$ cat config.mk
export PLATFORM = asap7
export DESIGN_NAME = uart_rx_fifo_flat
export DESIGN_NICKNAME = d
export VERILOG_FILES = /design/src/rtl/uart_rx_fifo_pkg.sv /design/src/rtl/uart_rx_fifo_if.sv /design/src/rtl/uart_fifo_mem.sv /design/src/rtl/uart_rx_fifo.sv /design/src/flat_wrapper.sv
export SDC_FILE = /design/constraint.sdc
export NUM_CORES = 1
export LEC_CHECK = 0
export BUFFER_PORTS_ARGS = -buffer_cell BUFx2_ASAP7_75t_R
export CAP_MARGIN = 5
export CORE_MARGIN = 1
export CORE_UTILIZATION = 55
export CORNER = TC
export DETAILED_ROUTE_END_ITERATION = 7
export PLACE_DENSITY_LB_ADDON = 0.12
export SETUP_SLACK_MARGIN = 5.0
export SLEW_MARGIN = 20
export SYNTH_ARGS = -nofsm -noshare
export SYNTH_HDL_FRONTEND = slang
export SYNTH_HIERARCHICAL = 1
export SYNTH_MINIMUM_KEEP_SIZE = 0
export SYNTH_SLANG_ARGS = --single-unit
$ cat constraint.sdc
# times in ps, capacitances in fF
create_clock -name clk -period 900 [get_ports clk]
set_input_delay 180 -clock clk [delete_from_list [all_inputs] [get_ports clk]]
set_output_delay 180 -clock clk [all_outputs]
set_load 5 [all_outputs]
$ cat src/rtl/uart_rx_fifo_pkg.sv
// Shared UART constants: line timing, frame format and receive FIFO sizing.
// Imported by every file of the receive path.
package uart_rx_fifo_pkg;

    localparam int CLK_HZ       = 50_000_000;
    localparam int BAUD         = 115_200;
    localparam int CLKS_PER_BIT = CLK_HZ / BAUD;
    localparam int DATA_BITS    = 8;
    localparam int STOP_BITS    = 1;

    localparam int FIFO_DEPTH   = 16;
    localparam int FIFO_ADDR_W  = 4;

    typedef logic [DATA_BITS-1:0] byte_t;

endpackage

$ cat src/rtl/uart_rx_fifo_if.sv
// Byte stream between the UART receiver, the RX FIFO and its consumer.
// master = receiver/consumer side, slave = FIFO side.
interface uart_rx_fifo_if
    import uart_rx_fifo_pkg::*;
#(
    parameter int ADDR_W = FIFO_ADDR_W
) ();

    byte_t             wr_data;
    logic              wr_valid;
    logic              rd_en;
    logic              clear_ovf;
    byte_t             rd_data;
    logic              rd_valid;
    logic              empty;
    logic              full;
    logic [ADDR_W:0]   count;
    logic              overflow;

    modport master (
        output wr_data, wr_valid, rd_en, clear_ovf,
        input  rd_data, rd_valid, empty, full, count, overflow
    );

    modport slave (
        input  wr_data, wr_valid, rd_en, clear_ovf,
        output rd_data, rd_valid, empty, full, count, overflow
    );

endinterface

$ cat src/rtl/uart_fifo_mem.sv
// DEPTH x 8 storage array: synchronous write, combinational read.
// Deliberately unreset; valid data is tracked by the pointers and count.
module uart_fifo_mem
    import uart_rx_fifo_pkg::*;
#(
    parameter int DEPTH  = FIFO_DEPTH,
    parameter int ADDR_W = FIFO_ADDR_W
) (
    input  logic              clk,
    input  logic              we_i,
    input  logic [ADDR_W-1:0] waddr_i,
    input  byte_t             wdata_i,
    input  logic [ADDR_W-1:0] raddr_i,
    output byte_t             rdata_o
);

    byte_t mem_q [DEPTH];

    always_ff @(posedge clk) begin
        if (we_i) begin
            mem_q[waddr_i] <= wdata_i;
        end
    end

    assign rdata_o = mem_q[raddr_i];

endmodule

$ cat src/rtl/uart_rx_fifo.sv
// Receive FIFO between the UART receiver and its consumer.
// Owns pointers, occupancy count, sticky overflow and the registered read port.
module uart_rx_fifo
    import uart_rx_fifo_pkg::*;
#(
    parameter int DEPTH  = FIFO_DEPTH,
    parameter int ADDR_W = FIFO_ADDR_W
) (
    input  logic          clk,
    input  logic          rst,
    uart_rx_fifo_if.slave bus
);

    localparam int CNT_W = ADDR_W + 1;
    localparam logic [CNT_W-1:0] CNT_FULL = CNT_W'(DEPTH);

    logic [ADDR_W-1:0] wr_ptr_q, wr_ptr_d;
    logic [ADDR_W-1:0] rd_ptr_q, rd_ptr_d;
    logic [CNT_W-1:0]  count_q, count_d;
    logic              ovf_q, ovf_d;
    byte_t             rd_data_q, rd_data_d;
    logic              rd_valid_q;

    logic  empty, full;
    logic  rd_acc, wr_acc;
    byte_t mem_rdata;

    assign empty = (count_q == '0);
    assign full  = (count_q == CNT_FULL);

    // A read frees a slot in the same cycle, so a full FIFO may still accept.
    assign rd_acc = bus.rd_en & ~empty;
    assign wr_acc = bus.wr_valid & (~full | rd_acc);

    uart_fifo_mem #(
        .DEPTH  (DEPTH),
        .ADDR_W (ADDR_W)
    ) u_mem (
        .clk     (clk),
        .we_i    (wr_acc),
        .waddr_i (wr_ptr_q),
        .wdata_i (bus.wr_data),
        .raddr_i (rd_ptr_q),
        .rdata_o (mem_rdata)
    );

    always_comb begin
        wr_ptr_d  = wr_acc ? wr_ptr_q + ADDR_W'(1) : wr_ptr_q;
        rd_ptr_d  = rd_acc ? rd_ptr_q + ADDR_W'(1) : rd_ptr_q;
        rd_data_d = rd_acc ? mem_rdata : rd_data_q;
        count_d   = count_q;
        unique case ({wr_acc, rd_acc})
            2'b10:   count_d = count_q + CNT_W'(1);
            2'b01:   count_d = count_q - CNT_W'(1);
            default: count_d = count_q;
        endcase
        // Set beats clear when both happen together.
        ovf_d = ovf_q;
        if (bus.clear_ovf) ovf_d = 1'b0;
        if (bus.wr_valid && !wr_acc) ovf_d = 1'b1;
    end

    always_ff @(posedge clk or posedge rst) begin
        if (rst) begin
            wr_ptr_q   <= '0;
            rd_ptr_q   <= '0;
            count_q    <= '0;
            ovf_q      <= 1'b0;
            rd_data_q  <= 8'h00;
            rd_valid_q <= 1'b0;
        end else begin
            wr_ptr_q   <= wr_ptr_d;
            rd_ptr_q   <= rd_ptr_d;
            count_q    <= count_d;
            ovf_q      <= ovf_d;
            rd_data_q  <= rd_data_d;
            rd_valid_q <= rd_acc;
        end
    end

    assign bus.rd_data  = rd_data_q;
    assign bus.rd_valid = rd_valid_q;
    assign bus.empty    = empty;
    assign bus.full     = full;
    assign bus.count    = count_q;
    assign bus.overflow = ovf_q;

endmodule

$ cat src/flat_wrapper.sv
// flat-port wrapper written by rule: the top's interface ports become plain ports
module uart_rx_fifo_flat import uart_rx_fifo_pkg::*;
#(
    parameter int DEPTH  = FIFO_DEPTH,
    parameter int ADDR_W = FIFO_ADDR_W
)
  (clk, rst, bus_wr_data, bus_wr_valid, bus_rd_en, bus_clear_ovf, bus_rd_data, bus_rd_valid, bus_empty, bus_full, bus_count, bus_overflow);
  uart_rx_fifo_if #(.ADDR_W(ADDR_W)) bus_i ();
  input  logic clk;
  input  logic rst;
  input wire logic [$bits(bus_i.wr_data)-1:0] bus_wr_data;
  input wire logic [$bits(bus_i.wr_valid)-1:0] bus_wr_valid;
  input wire logic [$bits(bus_i.rd_en)-1:0] bus_rd_en;
  input wire logic [$bits(bus_i.clear_ovf)-1:0] bus_clear_ovf;
  output wire logic [$bits(bus_i.rd_data)-1:0] bus_rd_data;
  output wire logic [$bits(bus_i.rd_valid)-1:0] bus_rd_valid;
  output wire logic [$bits(bus_i.empty)-1:0] bus_empty;
  output wire logic [$bits(bus_i.full)-1:0] bus_full;
  output wire logic [$bits(bus_i.count)-1:0] bus_count;
  output wire logic [$bits(bus_i.overflow)-1:0] bus_overflow;
  assign bus_i.wr_data = bus_wr_data;
  assign bus_i.wr_valid = bus_wr_valid;
  assign bus_i.rd_en = bus_rd_en;
  assign bus_i.clear_ovf = bus_clear_ovf;
  assign bus_rd_data = bus_i.rd_data;
  assign bus_rd_valid = bus_i.rd_valid;
  assign bus_empty = bus_i.empty;
  assign bus_full = bus_i.full;
  assign bus_count = bus_i.count;
  assign bus_overflow = bus_i.overflow;
  uart_rx_fifo #(.DEPTH(DEPTH), .ADDR_W(ADDR_W)) u_core (.clk(clk), .rst(rst), .bus(bus_i));
endmodule
==> results of run 1 <==
[final timing paths]
path	end	from
min in group asynchronous	u_core/bus.count[0]	rst
worst min register to register	u_core/u_mem/mem_q[1][6]	u_core/u_mem/mem_q[1][6]
max in group asynchronous	u_core/rd_ptr_q[3]	rst
worst max-delay path	u_core/bus.count[2]	bus_rd_en
worst max register to register	u_core/bus.count[2]	u_core/bus.count[2]
worst min-delay path	u_core/u_mem/mem_q[1][6]	u_core/u_mem/mem_q[1][6]
[critical path, cell delays in order]
cell	delay, ps
BUFx2	31
INVx1	45
OR2x2	48
NOR2x2	23
FAx1	33
INVx1	26
FAx1	66
NAND2x1	20
OA211x2	28
AO32x1	24
OR2x2	19
[area by class of cell]
type	count	area, um2	share of cell area (%)
multi-input cells	497	50.0	43.7
clock buffers	22	5.32	4.65
repair buffers	33	2.93	2.56
flip-flops and latches	151	46.0	40.2
inverters	104	4.69	4.10
well taps	102	2.97	2.60
clock inverters	10	1.49	1.30
tie cells	23	1.01	0.879
[cells in the mapped netlist (all sizes together), types with 2 or more instances]
cell type	n
NAND2	169
DFFHQN	128
OA21	105
INV	104
BUF	70
OA211	69
NOR2	36
AO21	34
DFFASRHQN	23
OA33	16
AND2	10
OR3	10
OR4	10
OR5	8
XNOR2	7
AND3	5
OR2	5
AO32	3
AND4	2
FA	2
[routing by layer]
metal  vias to the layer above  global-route usage, %
M1                        2703                      -
M2                        3697                   22.0
M3                         322                   19.0
M4                          30                   2.44
M5                           0                   2.19
M6                           0                      0
M7                           -                      0
[state kept, by name (all words and copies together) (netlist names)]
signal and flops:
u_core/u_mem/mem_q 128, u_core/bus.rd_data 8, u_core/bus.count 5, u_core/rd_ptr_q 4, u_core/wr_ptr_q 4, u_core/bus.overflow 1
u_core/bus.rd_valid 1
[cell families (layout without fill, tap and decap cells)]
logic type	after synthesis	in the layout	synth area share [%]
buf+inv	174	169	11.8
compound gates	231	231	23.2
simple gates	256	256	21.1
fa+ha+maj	2	2	0.375
xor+xnor	8	8	1.21
flops	151	151	42.3
other cells	1	23	0.0402
[metrics by stage]
step	std cells	utilization, %	power (W)
after floorplan	845	-	0.000919
after global placement	908	55.3	0.000940
after detailed placement	908	55.3	0.000946
after CTS	940	58.9	0.00117
after global routing	942	59.2	0.00121
final	942	59.2	0.00117
[report_power, final]
group | switching, W | internal (W) | total [W]
registers | 0.0000720 | 0.000370 | 0.000442
clock network | 0.0000879 | 0.000134 | 0.000222
logic | 0.000233 | 0.000276 | 0.000509
==> metrics.md, run 1 <==
| Metric | Value |
|---|---|
| Area after DPL | 107 um2 |
| Global router's overall resource usage | 9.38% |
| Cts hold-fix bufs | 0 |
| Postcts setup bufs | 0 |
| Initial DRC count | 182 |
| Vias in the first global route | 6306 |
| Rel. slew slack | 35.2% |
| Crit end category | register |
| Max Freq | 2070 MHz |
| Top cells by area, synth | DFFHQNx1, NAND2x1, OA21x2 |
| Hold depth | 2 |
| CTS Buffer Depth | 2 |
| Post-synthesis area per instance | 0.132 um2 |
| Reg clk slew, reported paths | 17 ps |
| Share of cells above drive strength 1 | 35.4% |
| R2r setup slk | 431 ps |
| Detailed Place HPWL | 1230 um |
| HP Class | register to register |
| DP Worst Slack | 344 ps |
| Synthesis Warnings | 34 |
| Clock Tree Root | BUFx4 |
| Seq/Total Area, Yosys | 42.3% |
| I/O pins | 30 |
| Largest net degree at the start of global routing | 77 |
| Gpl congestion | 0.609 |
| Drt drc | 0 |
| PostCTS Resize Cnt | 0 |
| Row count | 51 |
| CTS Sinks | 151 |
| Skew-Pair Late Insertion Delay | 86 ps |
| Max IR drop VDD | 2.67 mV |
| GRT overflow | 0 |
| IO Port Bufs | 29 |
| CTS tree | built |
| H-tree levels | 4 |
| Critical path arrival | 545 ps |
| Antenna Violating Nets Remaining | 0 |
| Final period util | 53.8% |
| TritonCTS buffer count | 17 |
| Critical-path maximum fanout | 12 |
| Fillers | 1011 |
| Uppermost metal layer occupied by signal nets | M5 |
| Worst slew pin tran | 207 ps |
| Worst hold slack | 65.6 ps |
| Yosys cell types | 39 |
| Nets | 842 |
| Total number of vias | 6752 |
| Design Area, Final | 114 um2 |
| Status | completed |
| Wire length on M2 | 828 um |
| Power per Cell Area | 10200 nW/um2 |
| Setup Viol. Count Final | 0 |
| Core area | 193 um2 |
| Max Transition Viols Final | 0 |
| DIE HEIGHT | 16.1 um |
| RSZ-0062 raised after global routing | false |
| Final wirelength | 1950 um |
| Clk_skew | 6.18 ps |
| Min Tclk post-route | 484 ps |
| DR WL M4 | 128 um |
| Initial core utilization | 56.3% |
| Share of the synthesized area in the top cell type | 34.3% |
| Req. time, crit path | 961 ps |
| Cells on worst reg2reg path | 12 |
| Most common cell after layout, fill and taps aside | NAND2x1 |
| Setup TNS | 0 ps |
| Critical path class | input port to register |
| Async set or reset register ratio after synthesis | 15.2% |
| Most used DFF post-synth | DFFHQNx1 |
| Dominant cell type by area after synthesis | DFFHQNx1 |
| Worst Setup Slack, final | 416 ps |
| Die width | 16.1 um |
| Area growth syn-to-layout | 5.09% |
| Leakage power | 89.2 nW |
| DR vias/cell | 7.17 |
| Die area | 258 um2 |
| Synthesized cell area | 109 um2 |
| Number of inserted diodes | 0 |
| Final Hold Vio Count | 0 |
| DRT Pass-1 Iters | 4 |
| M3 WL | 961 um |
| MaxCap Viol Count | 0 |
| Startpoint types | input port |
| Cells after Synth | 823 |
| WL/cell | 2.07 um |
| First-pass GRT wire length | 3130 um |
| Most frequent cells in the layout | NAND2x1, DFFHQNx1, OA21x2 |
| Number of synthesized register bits | 151 |
Note: power is estimated with default switching activity, not from simulation.
==> run 2: changes to the inputs <==
- clock period: 900 -> 490 ps (I/O delays scaled with it)
==> run 2 against run 1 <==
  * Non-clock buffer count rose by 11
  * Via count rose by 2.1%
  * Core utilization fell by 0.24 points
  * Sequential share of layout area rose by 0.16 points
  * Cell count rose by 1.2%
  * Total power rose by 79%
  * Wire length fell by 1.6%
  * Hold slack got worse by 30 ps
  * Largest cell class unchanged
  * Highest routed layer unchanged
==> metrics.md, run 2 (synthesized netlist as in run 1, its figures left out) <==
| Metric | Value |
|---|---|
| Hold depth | 3 (was 2) |
| Critical path's slowest cell | DFFASRHQNx1 (was FAx1) |
| DR vias/cell | 7.23 (was 7.17) |
| HP Start | bus_clear_ovf (was u_core/u_mem/mem_q[1][6]) |
| Skew-Pair Late Insertion Delay | 84 ps (was 86 ps) |
| Total number of vias | 6892 (was 6752) |
| DR WL M4 | 136 um (was 128 um) |
| Clock Tree Root | BUFx4 (unchanged) |
| Largest register FFs | 128 (unchanged) |
| Storage element area | 46.0 um2 (unchanged) |
| Reg clk slew, reported paths | 17 ps (about the same) |
| Antenna Violating Nets Remaining | 0 (unchanged) |
| M3 WL | 932 um (was 961 um) |
| HP Class | input port to register (was register to register) |
| Postcts setup bufs | 0 (unchanged) |
| Die area | 258 um2 (unchanged) |
| RSZ-0062 raised after global routing | false (unchanged) |
| CTS tree | built (unchanged) |
| Reg-to-Reg Start | u_core/bus.count[3] (was u_core/bus.count[2]) |
| Row count | 51 (unchanged) |
| Most frequent cells in the layout | NAND2x1, DFFHQNx1, OA21x2 (unchanged) |
| Worst slew pin tran | 214 ps (was 207 ps) |
| I/O pins | 30 (unchanged) |
| Power per Cell Area | 18400 nW/um2 (was 10200 nW/um2) |
| Crit path largest cell delay | 72 ps (was 66 ps) |
| Uppermost metal layer occupied by signal nets | M5 (unchanged) |
| Critical path class | register to register (was input port to register) |
| Worst hold slack | 36.1 ps (was 65.6 ps) |
| Setup Viol. Count Final | 0 (unchanged) |
| Req. time, crit path | 560 ps (was 961 ps) |
| Cell family with most CP delay | simple AND/OR/NAND/NOR gates (unchanged) |
| Nets | 853 (was 842) |
| Max Freq | 2130 MHz |
| Reg2reg end | u_core/bus.count[2] (unchanged) |
| PostCTS Resize Cnt | 0 (unchanged) |
| Gpl congestion | 0.583 (was 0.609) |
| Crit end category | register (unchanged) |
| Initial DRC count | 170 (was 182) |
| First-pass GRT wire length | 3070 um (was 3130 um) |
| TritonCTS buffer count | 17 (unchanged) |
| Core area | 193 um2 (unchanged) |
| CTS Sinks | 151 (unchanged) |
| Max Transition Viols Final | 0 (unchanged) |
| Area growth syn-to-layout | 4.66% (was 5.09%) |
| H-tree levels | 4 (unchanged) |
| Critical-path cell list | AND4x2 > NAND2x2 > INVx3 > OR2x2 > NOR2x2 > FAx1 > INVx1 > FAx1 > NAND2x1 > OA211x2 > AO32x1 > OR2x2 (was BUFx2 > INVx1 > OR2x2 > NOR2x2 > FAx1 > INVx1 > FAx1 > NAND2x1 > OA211x2 > AO32x1 > OR2x2) |
| Startpoint types | register (was input port) |
| Die width | 16.1 um (unchanged) |
| Vias in the first global route | 6313 (was 6306) |
| Drt drc | 0 (unchanged) |
| Wire length on M2 | 812 um (was 828 um) |
| Critical-path maximum fanout | 15 (was 12) |
| Area after DPL | 108 um2 (was 107 um2) |
| Share of cells above drive strength 1 | 36.2% (was 35.4%) |
| Cts hold-fix bufs | 0 (unchanged) |
| Setup TNS | 0 ps (unchanged) |
| Final wirelength | 1920 um (was 1950 um) |
| Fillers | 1004 (was 1011) |
| Final Hold Vio Count | 0 (unchanged) |
| Clk_skew | 5.94 ps (was 6.18 ps) |
| Detailed Place HPWL | 1240 um (was 1230 um) |
| DIE HEIGHT | 16.1 um (unchanged) |
| WP buf/inv | 2 (was 3) |
| Cells on worst reg2reg path | 12 (unchanged) |
| Initial core utilization | 56.3% (unchanged) |
| Design Area, Final | 114 um2 (about the same) |
| Min Tclk post-route | 470 ps |
| Max IR drop VDD | 5.27 mV (was 2.67 mV) |
| Status | completed (unchanged) |
| Hold Path End | u_core/bus.overflow (was u_core/u_mem/mem_q[1][6]) |
| Critical path arrival | 539 ps (was 545 ps) |
| Number of inserted diodes | 0 (unchanged) |
| CTS Buffer Depth | 2 (unchanged) |
| Global router's overall resource usage | 9.15% (was 9.38%) |
| GRT overflow | 0 (unchanged) |
| WL/cell | 2.01 um (was 2.07 um) |
| R2r setup slk | 20 ps (was 431 ps) |
| Final period util | 95.9% |
| Most common cell after layout, fill and taps aside | NAND2x1 (unchanged) |
| Worst path depth | 12 (was 11) |
| MaxCap Viol Count | 0 (unchanged) |
| IO Port Bufs | 29 (unchanged) |
| Largest net degree at the start of global routing | 35 (was 77) |
| Rel. slew slack | 33.1% (was 35.2%) |
| Area taken by multi-input logic gates | 50.0 um2 (unchanged) |
| Leakage power | 89.1 nW (was 89.2 nW) |
| DRT Pass-1 Iters | 4 (unchanged) |
| Biggest register | u_core/u_mem/mem_q (unchanged) |
[run 2: layout make-up]
| type | count | area share [%] |
|---|---|---|
| clock inverter | 11 | 1.09 |
| tie | 23 | 0.883 |
| multi-input combinational | 497 | 43.8 |
| clock buffer | 21 | 3.89 |
| inverter | 104 | 4.12 |
| tap | 102 | 2.61 |
| sequential | 151 | 40.4 |
| timing repair buffer | 44 | 3.16 |
[run 2: per-stage QoR]
| stage | worst slack, ps | power (W) | cells | utilization (%) |
|---|---|---|---|---|
| final | 20.3 | 0.00209 | 953 | 58.9 |
| after global routing | 14.1 | 0.00216 | 953 | 58.9 |
| after CTS | 32.2 | 0.00210 | 953 | 58.9 |
| after detailed placement | 33.6 | 0.00174 | 921 | 56.0 |
| after global placement | 48.6 | 0.00173 | 921 | 56.0 |
| after floorplan | 71.6 | 0.00169 | 845 | - |
[run 2: worst max path at each step]
stage	start	endpoint	slack [ps]
after floorplan	u_core/bus.count[2]	u_core/bus.count[2]	72
after global placement	u_core/bus.count[3]	u_core/bus.count[2]	49
after detailed placement	u_core/bus.count[3]	u_core/bus.count[2]	34
after CTS	u_core/bus.count[3]	u_core/bus.count[2]	32
after global routing	u_core/bus.count[3]	u_core/bus.count[2]	14
final	u_core/bus.count[3]	u_core/bus.count[2]	20
[run 2: power by group]
part	switching [W]	internal [W]	leakage (nW)	total (W)
sequential	0.000132	0.000680	33.2	0.000812
combinational	0.000426	0.000502	47.9	0.000929
clock	0.000153	0.000201	7.91	0.000354
[run 2: metal layers]
layer / vias up / track usage [%]
M6: 0 / 0
M2: 3769 / 21.7
M7: - / 0
M1: 2724 / -
M3: 359 / 18.5
M4: 40 / 2.24
M5: 0 / 2.17
[run 2: worst min-delay path, cell delays in order]
cell and delay (ps):
BUFx2 13, INVx1 5, AO32x1 18
